### config.mk
export PLATFORM = ihp-sg13g2
export DESIGN_NAME = frame_move_ctrl
export DESIGN_NICKNAME = d
export VERILOG_FILES = /design/src/rtl/frame_move_ctrl.sv
export SDC_FILE = /design/constraint.sdc
export NUM_CORES = 1
export LEC_CHECK = 0
export ABC_AREA = 1
export BUFFER_PORTS_ARGS = -buffer_cell sg13g2_buf_2
export CORE_MARGIN = 22
export CORE_UTILIZATION = 45
export CTS_CLUSTER_DIAMETER = 150
export DETAILED_ROUTE_END_ITERATION = 10
export PLACE_DENSITY_LB_ADDON = 0.25
export SYNTH_ARGS = -nofsm -noshare
export SYNTH_HDL_FRONTEND = slang
export SYNTH_SLANG_ARGS = --single-unit
### constraint.sdc
create_clock -name vga_clk -period 1.57 [get_ports vga_clk]
set_input_delay 0.314 -clock vga_clk [delete_from_list [all_inputs] [get_ports vga_clk]]
set_output_delay 0.314 -clock vga_clk [all_outputs]
set_load 0.05 [all_outputs]
### src/rtl/frame_move_ctrl.sv
// Frame-paced mover: queues one-hot key directions in a small FIFO and,
// on each frame pulse, pops one and steps the object with wrap-around.
// Ports: vga_clk, sys_rst_n (sync, active-low), frame, key_flag[3:0]
//   in; pos_x/pos_y[9:0], dir[1:0], upd, cmd_cnt[2:0], ovf out.
module frame_move_ctrl #(
  parameter int H_ACTIVE   = 640,
  parameter int V_ACTIVE   = 480,
  parameter int STEP       = 10,
  parameter int X_INIT     = 320,
  parameter int Y_INIT     = 240,
  parameter int FIFO_DEPTH = 4
) (
  input  logic       vga_clk,
  input  logic       sys_rst_n,
  input  logic       frame,
  input  logic [3:0] key_flag,
  output logic [9:0] pos_x,
  output logic [9:0] pos_y,
  output logic [1:0] dir,
  output logic       upd,
  output logic [2:0] cmd_cnt,
  output logic       ovf
);

  localparam int AW = (FIFO_DEPTH > 1) ? $clog2(FIFO_DEPTH) : 1;
  localparam logic [2:0] FULL = 3'(FIFO_DEPTH);
  localparam logic [9:0] HA   = 10'(H_ACTIVE);
  localparam logic [9:0] VA   = 10'(V_ACTIVE);
  localparam logic [9:0] ST   = 10'(STEP);
  localparam logic [9:0] XI   = 10'(X_INIT);
  localparam logic [9:0] YI   = 10'(Y_INIT);

  localparam logic [1:0] D_UP = 2'd0;
  localparam logic [1:0] D_DN = 2'd1;
  localparam logic [1:0] D_LT = 2'd2;
  localparam logic [1:0] D_RT = 2'd3;

  typedef enum logic [1:0] {
    IDLE = 2'd0,
    LOAD = 2'd1,
    MOVE = 2'd2
  } state_t;

  state_t state_q, state_d;

  logic [1:0]    mem_q [FIFO_DEPTH];
  logic [AW-1:0] wr_ptr_q, wr_ptr_d;
  logic [AW-1:0] rd_ptr_q, rd_ptr_d;
  logic [2:0]    cnt_q, cnt_d;
  logic          ovf_q, ovf_d;
  logic [1:0]    dir_q, dir_d;
  logic [1:0]    dnext_q, dnext_d;
  logic [9:0]    x_q, x_d;
  logic [9:0]    y_q, y_d;
  logic          upd_q, upd_d;

  logic       key_one;
  logic [1:0] key_enc;
  logic       pop;
  logic       push;
  logic       drop;

  always_comb begin
    key_one = $onehot(key_flag);
    key_enc = D_UP;
    if (key_one) begin
      unique case (1'b1)
        key_flag[0]: key_enc = D_UP;
        key_flag[1]: key_enc = D_DN;
        key_flag[2]: key_enc = D_LT;
        key_flag[3]: key_enc = D_RT;
        default:     key_enc = D_UP;
      endcase
    end
  end

  // A pop in the same cycle frees a slot for a push into a full FIFO.
  // An empty FIFO cannot pop, so a coincident key waits a frame.
  always_comb begin
    pop  = (state_q == IDLE) && frame && (cnt_q != 3'd0);
    push = key_one && ((cnt_q != FULL) || pop);
    drop = key_one && (cnt_q == FULL) && !pop;
  end

  always_comb begin
    wr_ptr_d = wr_ptr_q;
    rd_ptr_d = rd_ptr_q;
    cnt_d    = cnt_q;
    ovf_d    = ovf_q | drop;
    if (push) wr_ptr_d = wr_ptr_q + 1'b1;
    if (pop)  rd_ptr_d = rd_ptr_q + 1'b1;
    unique case ({push, pop})
      2'b10:   cnt_d = cnt_q + 3'd1;
      2'b01:   cnt_d = cnt_q - 3'd1;
      default: cnt_d = cnt_q;
    endcase
  end

  always_comb begin
    state_d = state_q;
    dnext_d = dnext_q;
    dir_d   = dir_q;
    x_d     = x_q;
    y_d     = y_q;
    upd_d   = 1'b0;
    unique case (state_q)
      IDLE: begin
        if (frame) begin
          dnext_d = pop ? mem_q[rd_ptr_q] : dir_q;
          state_d = LOAD;
        end
      end
      LOAD: begin
        dir_d   = dnext_q;
        state_d = MOVE;
      end
      MOVE: begin
        upd_d   = 1'b1;
        state_d = IDLE;
        unique case (dir_q)
          D_UP: y_d = (y_q < ST) ? y_q + VA - ST : y_q - ST;
          D_DN: y_d = (y_q + ST >= VA) ? y_q + ST - VA : y_q + ST;
          D_LT: x_d = (x_q < ST) ? x_q + HA - ST : x_q - ST;
          D_RT: x_d = (x_q + ST >= HA) ? x_q + ST - HA : x_q + ST;
          default: ;
        endcase
      end
      default: state_d = IDLE;
    endcase
  end

  always_ff @(posedge vga_clk) begin
    if (!sys_rst_n) begin
      state_q  <= IDLE;
      wr_ptr_q <= '0;
      rd_ptr_q <= '0;
      cnt_q    <= 3'd0;
      ovf_q    <= 1'b0;
      dir_q    <= D_RT;
      dnext_q  <= D_RT;
      x_q      <= XI;
      y_q      <= YI;
      upd_q    <= 1'b0;
    end else begin
      state_q  <= state_d;
      wr_ptr_q <= wr_ptr_d;
      rd_ptr_q <= rd_ptr_d;
      cnt_q    <= cnt_d;
      ovf_q    <= ovf_d;
      dir_q    <= dir_d;
      dnext_q  <= dnext_d;
      x_q      <= x_d;
      y_q      <= y_d;
      upd_q    <= upd_d;
    end
  end

  // Storage needs no reset; occupancy gates every read.
  always_ff @(posedge vga_clk) begin
    if (sys_rst_n && push) mem_q[wr_ptr_q] <= key_enc;
  end

  assign pos_x   = x_q;
  assign pos_y   = y_q;
  assign dir     = dir_q;
  assign upd     = upd_q;
  assign cmd_cnt = cnt_q;
  assign ovf     = ovf_q;

endmodule

# Word level (Yosys, flattened, before mapping)
# Memories as Yosys holds them, arrays and structs flattened. A register that Yosys moved wholly into a read port is not among the register bits.
# Cells that the tools add are included.
# totals
ff_bits	35
mem_bits_rw	8
in_bits	7
elab_cells	78
n_memories	1
# mem_list
memory	words	width	read_ports	rd_ports_with_merged_regs	wr	line_no	text
mem_q	4	2	1	1	1	46	logic [1:0] mem_q [FIFO_DEPTH];
# op_classes
addsub	17
n_lt_le_gt_ge	4
eq_ne	11
n_mux	17
n_bitwise	1
reduce_logical	17
# op_table
op	count
2-to-1 mux 10 bit	4
one-hot mux 10 bit (2 select lines)	2
subtractor 10 x 4 -> 10 bit, second input constant	4
adder 10 x 4 -> 10 bit, second input constant	2
< comparator 10 x 4 -> 1 bit, second input constant	2
adder 10 bit, second input constant	1
adder 10 x 9 -> 10 bit, second input constant	1
>= comparator 10 bit, second input constant	1
>= comparator 10 x 9 -> 1 bit, second input constant	1
2-to-1 mux 2 bit	5
subtractor 10 bit, second input constant	1
subtractor 10 x 9 -> 10 bit, second input constant	1
equality test 2 bit, second input constant	4
equality test 2 x 1 -> 1 bit, second input constant	3
logical AND 1 bit	6
one-hot mux 2 bit (3 select lines)	1
one-hot mux 3 bit (2 select lines)	1
AND reduction 2 bit	3
nonzero test 2 bit	3
adder 1 x 1 -> 2 bit	2
adder 2 x 1 -> 2 bit, second input constant	2
logical NOT 2 bit	2
one-hot mux 2 bit (2 select lines)	1
adder 2 x 2 -> 3 bit	1
other kinds (11)	13

# Logic depth before layout (Yosys ltp)
# Gate-level depths: netlist of the first run.
# logic_depth
ltp_word	8
mapped_depth	13
ltp_nobuf	13

# Worst setup path before layout of the first run
# OpenSTA, ideal clock, no wires.
# synth_path
kind	register to register
start	register y_q[1] (netlist: pos_y[1])
end	register y_q[6] (netlist: pos_y[6])
setup_time_ps	127
arrival_time_ps	1261
path_slack_ps	182
path_stages_with_launch	14
path_buffers	0
synth_period_minus_slack_ps	1388
cell_sequence	dfrbpq_1 > nand2_2 > nand2_2 > nand3_1 > nor2b_2 > nand2_1 > nand2_1 > nand3_1 > nand2_2 > nand2_2 > nand3_1 > nand2_1 > nand2_1 > nand3_1
# synth_via
elab_chain_len	4
# synth_rtl
item	line_no	text
start: declaration	54	logic [9:0] y_q, y_d;
start signal: assignment	153	y_q <= y_d;
adder 10 x 4 -> 10 bit or adder 10 x 9 -> 10 bit (tied branches)	122, 121	
subtractor 10 x 9 -> 10 bit (tied with other cells)	122	D_DN: y_d = (y_q + ST >= VA) ? y_q + ST - VA : y_q + ST;
2-to-1 mux 10 bit, on equally long branches	122, 121	
one-hot mux 10 bit (2 select lines) (*)	120	unique case (dir_q)
# Every way passes the cells marked *; elsewhere a longest branch is shown, timed or not.
# A chain may end at the register's enable or synchronous reset.

# Worst setup path after layout of the first run
# Ends and elaborated chain as after synthesis.

==> reports/results.ini, run 1 <==
[global_route]
grt_pass1_vias = 2187
antenna_found_initial = 0
grt_pass1_wl_um = 12300
grt-ovfl-total = 0
grt_max_degree = 9
grt_usage = 0.0536

[timing]
fin_crit_ps = 1350
finalSetupViolations = 0
period_share = 0.861
timing.hold.ws_ps = 294
rsz0062_at_grt = no
drv_fanout = 0
hold_viol = 0
fin_ws_ps = 218
worst_pin_slew_ps = 235
max_freq_mhz = 739
drv_slew = 0
slew_headroom = 0.906
fin_skew_ps = 7.77
final.setup.tns_ps = 0

[routing]
drtAntennaViolNets = 0
drt_iter0_markers = 117
wl_metal3_um = 3250
drtPass1Iterations = 4
topRoutingLayerUsed = Metal4
drc = 0
metal2_length_um = 4250
drt-total-wl_um = 7630
viasPerCell = 5.43
num_vias = 2221
avgRoutedWirePerCell_um = 18.7
wl_metal4_um = 133

[worst_setup_path]
critPathBufInv = 0
crit_family = simple AND/OR/NAND/NOR gates
r2r_slack_ps = 220
path_class = reg2reg
cp-start-kind = flop
cp_max_fo = 5
worstPathRequired_ps = 1680
crit_path_frequent_cell = nand3_1
rr_worst_depth = 12
cp.arrival_ps = 1460
max_stage_delay_ps = 230
crit_path_end_kind = flop
critical_path.slowest_cell = dfrbpq_1
cp_cell_sequence = nand2_2, nand2_2, nand3_1, nor2b_2, nand3_1, nand3_1, nand2_2, nand2_2, nand3_1, nand2_1, nand2_1, nand3_1
r2r_start = pos_y[1]$_SDFFE_PN0P_
r2r-end = pos_y[6]$_SDFFE_PN1P_

[power_and_ir_drop]
leakagePower_nw = 298
fin_total_pwr_mw = 2.35
p_per_area_mw_per_mm2 = 450
irDropWorstVdd_mv = 4.93

[layout]
area_growth_pct = 17.4
nets = 413
utilization = 0.537
design_area_mm2 = 0.00521
final_layout_size_suffix_gt1_frac = 0.127
diodes = 0
fin_cells = 409
fillers = 577

[clock_network]
cts_tree = built
cts_buffers = 9
ctsHoldBuffers = 0
cts_setup_buffers = 0
clock_sinks = 43
clk_latency_ps = 230
htree_levels = 3
clockBufferDepth = 2
post_cts_resized = 0
cts.root.buffer_cell = buf_4
clk_pin_slew_ps = 40

[die]
io_pins = 34
chipWidth_um = 143
floorplan.initialDensity = 0.457
die_area_mm2 = 0.0205
core_area_mm2 = 0.00972
fp.dieH_um = 143
taps = 0
floorplan.rows = 26

[placed_design]
hpwl_um = 5990
post-place-ws_ps = 230
dpl.cell_count = 395
gp_congestion = 0.493
postPlaceCellArea_mm2 = 0.00506
port_buffers = 31

[min_path]
hold_class = reg2reg
whs_path_depth = 2
whs_endpoint = mem_q[2][0]$_DFFE_PP_
min_from = mem_q[2][0]$_DFFE_PP_

[yosys]
syn_avg_cell_area_um2 = 14.0
synth_area_leaders = dfrbpq_1, nand2_1, o21ai_1
synth_cells = 318
netlist_area_mm2 = 0.00444
synth_cell_types = 29
netlist.area_leader.share = 0.474
yosysTopAreaCell = dfrbpq_1
yosysSeqAreaShare = 0.474
synth-main-ff-cell = dfrbpq_1
synth-seq-cells = 43
synth_warnings = 1

[flow_run]
maxCapViolCount = 0

[run_status]
status = completed

## flip-flops by register name, summed over array words and instances (netlist names), named ones only
| name | cells |
|---|---|
| ovf | 1 |
| wr_ptr_q | 2 |
| pos_x | 9 |
| rd_ptr_q | 2 |
| dnext_q | 2 |
| upd | 1 |
| state_q | 2 |
| mem_q | 8 |
| dir | 2 |
| pos_y | 9 |
| cmd_cnt | 3 |
## final cells by class
| type | count | area [µm²] | area share |
|---|---|---|---|
| multi-input combinational | 230 | 2070 | 0.397 |
| clock buffer | 9 | 131 | 0.0251 |
| timing repair buffer | 41 | 354 | 0.0678 |
| inverter | 36 | 198 | 0.0379 |
| sequential | 43 | 2110 | 0.404 |
| tie | 45 | 327 | 0.0626 |
| clock inverter | 5 | 27.2 | 0.00522 |
## cells in the mapped netlist, types with 2 or more instances
library cell,count
nand4_1,2
inv_1,35
nand2_2,6
xnor2_1,7
nand3_1,21
o21ai_1,40
nand2_1,51
and3_1,2
buf_1,7
nor2b_1,2
nor3_2,2
nand3b_1,4
nand2b_1,7
nor3_1,13
nor2_1,28
a21oi_1,34
a22oi_1,3
dfrbpq_1,43
## worst register-to-register path, delay by kind of cell (launching register included)
family | cells | stage delay [ps]
flip-flops | 1 | 230
AND/OR/NAND/NOR | 12 | 1010
## per-layer routing
metal / global-route usage / up-vias
Metal5: 0 / -
Metal4: 0 / 0
Metal3: 0.0788 / 34
Metal2: 0.144 / 958
Metal1: - / 1229
## power breakdown
group | switching (mW) | internal [mW]
Combinational | 0.202 | 0.0932
Clock | 0.248 | 0.220
Sequential | 0.0362 | 1.55
Total | 0.486 | 1.86
## layout by cell type (no fill, tap or decap)
cell	count
nor2b_2	1
nand3b_1	4
nand4_1	2
nand2_1	51
nand2b_1	7
a21o_1	1
buf_4	9
a21oi_1	34
nor2_2	1
a221oi_1	1
xor2_1	1
and2_1	1
inv_2	1
tiehi	43
o21ai_1	40
nand2_2	6
nor3_2	2
nand3_1	21
nor3_1	13
dfrbpq_1	43
buf_1	10
and3_1	2
mux2_1	1
nor2_1	28
nor2b_1	2
inv_1	40
a22oi_1	3
a21oi_2	1
xnor2_1	7
tielo	2
buf_2	31
## worst max-delay path by stage
| stage | startpoint | to | slack (ps) | cells after the start |
|---|---|---|---|---|
| 2_1_floorplan | pos_y[1]$_SDFFE_PN0P_ | pos_y[6]$_SDFFE_PN1P_ | 180 | 13 |
| 3_3_place_gp | frame | cmd_cnt[2]$_SDFFE_PN0P_ | 270 | 8 |
| 3_5_place_dp | key_flag[3] | mem_q[1][0]$_DFFE_PP_ | 230 | 8 |
| 4_1_cts | pos_y[1]$_SDFFE_PN0P_ | pos_y[6]$_SDFFE_PN1P_ | 230 | 12 |
| 5_1_grt | pos_y[2]$_SDFFE_PN0P_ | pos_y[6]$_SDFFE_PN1P_ | 20 | 12 |
| 6_report | pos_y[1]$_SDFFE_PN0P_ | pos_y[6]$_SDFFE_PN1P_ | 220 | 12 |
## cells by family after synthesis
family,synth area share
other cells,0.00327
xor+xnor,0.0261
compound gates,0.168
flops,0.474
mux,0.00409
simple gates,0.268
buf+inv,0.0560
(Power assumes the default switching activity.)
==> run 2: changes to the inputs <==
--- a/config.mk
+++ b/config.mk
@@ -11,6 +11,7 @@
 export CORE_UTILIZATION = 45
 export CTS_CLUSTER_DIAMETER = 150
 export DETAILED_ROUTE_END_ITERATION = 10
+export HOLD_SLACK_MARGIN = 0.02
 export PLACE_DENSITY_LB_ADDON = 0.25
 export SYNTH_ARGS = -nofsm -noshare
 export SYNTH_HDL_FRONTEND = slang
==> constraint.sdc (replaced) <==
create_clock -name vga_clk -period 1.3 [get_ports vga_clk]
set_input_delay 0.26 -clock vga_clk [delete_from_list [all_inputs] [get_ports vga_clk]]
set_output_delay 0.26 -clock vga_clk [all_outputs]
set_load 0.05 [all_outputs]
==> reports/results.ini, run 2 (synthesis gave the netlist of run 1 again) <==
[timing]
finalSetupViolations = 1
slew_headroom = 0.908
drv_slew = 0
fin_ws_ps = -11.3
final.setup.tns_ps = -11.3
worst_pin_slew_ps = 231
drv_fanout = 0
hold_viol = 0
fin_crit_ps = 1310
period_share = 1.01
rsz0062_at_grt = yes
fin_skew_ps = 6.47
max_freq_mhz = 763

[power_and_ir_drop]
pwr-share-clk = 0.202
swShare = 0.210
combPwrFrac = 0.133
leakagePower_nw = 283
irDropWorstVdd_mv = 6.91
power_frac_seq = 0.665
p_per_area_mw_per_mm2 = 522
p_switching_mw = 0.604
intPower_mw = 2.27

[min_path]
hold_class = in2reg

[routing]
drt-total-wl_um = 8290
metal2_length_um = 4970
drtPass1Iterations = 4
avgRoutedWirePerCell_um = 18.8
wl_metal4_um = 165
wl_metal3_um = 3160
drc = 0
drtAntennaViolNets = 0
drt_iter0_markers = 142
num_vias = 2317
viasPerCell = 5.24

[layout]
final_common_cell = nand2_1
area_growth_pct = 23.9
final_layout_size_suffix_gt1_frac = 0.154
nets = 445
diodes = 0
final_cell_mix = nand2_1, tiehi, buf_1
fin_cells = 442

[placed_design]
gp_congestion = 0.488
dpl.cell_count = 407
port_buffers = 31
hpwl_um = 6300

[die]
core_area_mm2 = 0.00972
taps = 0
chipWidth_um = 143
floorplan.initialDensity = 0.457
floorplan.rows = 26
fp.dieH_um = 143
io_pins = 34
die_area_mm2 = 0.0205

[clock_network]
clk_pin_slew_ps = 50
cts_buffers = 9
clk_latency_ps = 230
clockBufferDepth = 2
cts_tree = built
htree_levels = 3
clock_sinks = 43
cts.root.buffer_cell = buf_4

[worst_setup_path]
cp-start-kind = flop
max_stage_delay_ps = 190
crit_path_end_kind = flop
cp_max_fo = 4
crit_family = simple AND/OR/NAND/NOR gates
path_class = reg2reg
cp.arrival_ps = 1420
worstPathRequired_ps = 1410
critical_path.slowest_cell = dfrbpq_2
crit_path_frequent_cell = nand3_1
cp_cell_sequence = inv_2, nand2_2, nand3_1, buf_1, nand2_1, nor2_1, nand3_1, nand2_2, nand2_2, nand3_1, nand2_1, nand2_1, nand3_1
critPathBufInv = 2

[global_route]
grt_max_degree = 9
grt_pass1_wl_um = 13100
grt-ovfl-total = 0
grt_pass1_vias = 2253
antenna_found_initial = 0
grt_usage = 0.0574

[flow_run]
maxCapViolCount = 0

[run_status]
status = finished with violations
violations = setup timing

## run 2: changes by cell type in the layout (fill, tap and decap cells not counted), moves of 4 or more
cell      before  now
nand2_1       51   45
buf_1         10   41
dfrbpq_2       0    4
nand2_2        6   12
dfrbpq_1      43   39
## run 2: final timing paths
path,to,start,slack (ps),cells after the start
setup reg to reg,pos_y[6]$_SDFFE_PN1P_,pos_y[3]$_SDFFE_PN0P_,-10,13
hold reg to reg,wr_ptr_q[0]$_SDFFE_PN0P_,wr_ptr_q[0]$_SDFFE_PN0P_,290,2
hold / removal,cmd_cnt[0]$_SDFFE_PN0P_,sys_rst_n,240,3
setup / recovery,pos_y[6]$_SDFFE_PN1P_,pos_y[3]$_SDFFE_PN0P_,-10,13
## run 2: layer usage
layer	up-vias	part of all wire	GRT usage
Metal1	1298	-	-
Metal2	982	0.60	0.159
Metal3	37	0.38	0.0806
Metal4	0	0.020	0
Metal5	-	0	0
## run 2: layout make-up
type / instances / area [µm²]
clock inverters: 5 / 27.2
multi-input cells: 230 / 2100
flip-flops and latches: 43 / 2110
clock buffers: 10 / 138
fillers: 565 / 4210
repair buffers: 73 / 595
inverters: 36 / 201
tie cells: 45 / 327
## run 2: per-stage QoR
step	setup slack [ps]	total power, mW	hold slack [ps]	util	cell area (µm²)
2_1_floorplan	2.97	2.20	264	-	4760
3_3_place_gp	55.2	2.29	278	0.530	5150
3_5_place_dp	-39.8	2.30	284	0.530	5150
4_1_cts	1.10	2.89	226	0.558	5420
5_1_grt	-149	2.99	236	0.566	5500
6_report	-11.3	2.87	241	0.566	5500
## run 2: worst register-to-register path: stages, from the launching register on
cell and delay (ps):
dfrbpq_2 190, inv_2 50, nand2_2 70, nand3_1 70
buf_1 90, nand2_1 100, nor2_1 100, nand3_1 160
nand2_2 90, nand2_2 70, nand3_1 60, nand2_1 50
nand2_1 40, nand3_1 60
## run 2: power by group through the flow
stage               registers [mW]  clock network [mW]  logic (mW)
floorplan                     1.98                   0       0.217
global placement              1.93                   0       0.359
detailed placement            1.93                   0       0.368
CTS                           1.91               0.610       0.370
global route                  1.91               0.654       0.424
finish                        1.91               0.580       0.382
## run 2: repair_timing
action | in CTS | in global routing
pin swaps | 3 | 8
setup buffers | 14 | 7
setup endpoints to repair | 3 | 17
hold endpoints to repair | 0 | 0
resized for setup | 1 | 9
hold buffers | 0 | 0
==> run 3: changes to the inputs <==
--- a/config.mk
+++ b/config.mk
@@ -9,9 +9,9 @@
 export BUFFER_PORTS_ARGS = -buffer_cell sg13g2_buf_2
 export CORE_MARGIN = 22
 export CORE_UTILIZATION = 45
+export CTS_BUF_LIST = sg13g2_buf_8 sg13g2_buf_16
 export CTS_CLUSTER_DIAMETER = 150
 export DETAILED_ROUTE_END_ITERATION = 10
-export HOLD_SLACK_MARGIN = 0.02
 export PLACE_DENSITY_LB_ADDON = 0.25
 export SYNTH_ARGS = -nofsm -noshare
 export SYNTH_HDL_FRONTEND = slang
==> reports/results.ini, run 3 (synthesis gave the netlist of run 1 again) <==
[worst_setup_path]
cp-start-kind = flop
max_stage_delay_ps = 180
crit_path_end_kind = flop
crit_path_frequent_cell = nand3_1
cp.arrival_ps = 1360
path_class = reg2reg
cp_max_fo = 4
critical_path.slowest_cell = dfrbpq_2
worstPathRequired_ps = 1350
cp_cell_sequence = inv_2, nand2_2, nand3_1, buf_1, nand2_1, nor2_1, nand3_1, nand2_2, nand2_2, nand3_1, nand2_1, nand2_1, nand3_1

[routing]
drtAntennaViolNets = 0
drc = 0
drt-total-wl_um = 8300
viasPerCell = 5.29
num_vias = 2340
drtPass1Iterations = 4
drt_iter0_markers = 120
avgRoutedWirePerCell_um = 18.8

[timing]
finalSetupViolations = 1
timing.hold.ws_ps = 288
fin_skew_ps = 4.75
max_freq_mhz = 762
hold_viol = 0
worst_pin_slew_ps = 231
drv_fanout = 0
drv_slew = 0
fin_ws_ps = -11.7
slew_headroom = 0.908
fin_crit_ps = 1310
period_share = 1.01
rsz0062_at_grt = yes

[layout]
final_layout_size_suffix_gt1_frac = 0.156
final_common_cell = nand2_1
final_cell_mix = nand2_1, tiehi, o21ai_1, buf_1
fillers = 564
seq_area_mm2 = 0.00211
diodes = 0
area_growth_pct = 25.8
multi_input_area_mm2 = 0.00210
nets = 445

[die]
floorplan.rows = 26
chipWidth_um = 143
core_area_mm2 = 0.00972
taps = 0
die_area_mm2 = 0.0205
fp.dieH_um = 143
floorplan.initialDensity = 0.457
io_pins = 34

[clock_network]
cts_buffers = 9
htree_levels = 3
clk_pin_slew_ps = 30
clockBufferDepth = 2
cts.root.buffer_cell = buf_8
clk_latency_ps = 170
clock_sinks = 43
cts_tree = built

[global_route]
grt_pass1_vias = 2255
antenna_found_initial = 0
grt_max_degree = 9
grt_pass1_wl_um = 13100
grt_usage = 0.0573
grt-ovfl-total = 0

[placed_design]
port_buffers = 31
hpwl_um = 6300
post-place-ws_ps = -39.8
gp_congestion = 0.488

[power_and_ir_drop]
leakagePower_nw = 280
p_per_area_mw_per_mm2 = 568
irDropWorstVdd_mv = 5.12

[run_status]
status = finished with violations
violations = setup timing

[flow_run]
maxCapViolCount = 0

[min_path]
hold_class = reg2reg

## run 3: cell count changes in the layout (fill, tap and decap cells not counted), sizes merged
cell	previous run	this run
buf	83	82
inv	41	42
## run 3: through the flow
step | std cells | TNS, ps | power, mW | utilization | area, µm²
after global placement | 407 | 0 | 2.29 | 0.530 | 5150
final | 442 | -11.7 | 3.17 | 0.575 | 5590
after CTS | 436 | 0 | 3.19 | 0.566 | 5500
after global routing | 442 | -687 | 3.29 | 0.575 | 5590
after detailed placement | 407 | -94.7 | 2.30 | 0.530 | 5150
after floorplan | 361 | 0 | 2.20 | - | 4760
## run 3: metal layers
metal / track usage / vias to the layer above / routed length [µm]
Metal4: 0.000702 / 0 / 220
Metal5: 0 / - / 0
Metal3: 0.0801 / 45 / 3170
Metal2: 0.159 / 995 / 4900
Metal1: - / 1300 / -
## run 3: area by class of cell
cell class,instances,area share
flip-flops and latches,43,0.378
repair buffers,73,0.107
clock buffers,9,0.0380
tie cells,45,0.0585
inverters,36,0.0361
clock inverters,6,0.00585
multi-input cells,230,0.377
## run 3: final timing paths
kind                            slack [ps]                       end                     start  cells after the start
worst max-delay path                   -10     pos_y[6]$_SDFFE_PN1P_     pos_y[3]$_SDFFE_PN0P_                     13
worst min-delay path                   290  wr_ptr_q[0]$_SDFFE_PN0P_  wr_ptr_q[0]$_SDFFE_PN0P_                      2
worst max register to register         -10     pos_y[6]$_SDFFE_PN1P_     pos_y[3]$_SDFFE_PN0P_                     13
worst min register to register         290  wr_ptr_q[0]$_SDFFE_PN0P_  wr_ptr_q[0]$_SDFFE_PN0P_                      2
## run 3: where the power goes
group / switching [mW] / internal, mW / total [mW]
registers: 0.0425 / 1.87 / 1.92
logic: 0.256 / 0.125 / 0.381
clock network: 0.354 / 0.522 / 0.876
## run 3: timing repair
item	in CTS	in global routing
hold buffers	0	0
pin swaps	3	8
setup buffers	14	7
gates resized for setup	1	10
endpoints found under the setup margin	3	16
## run 3: worst max-delay path: cells and delay by family, from the launching register on
kind / cells / cell delay [ps]
simple gates: 11 / 880
flops: 1 / 180
buf+inv: 2 / 140
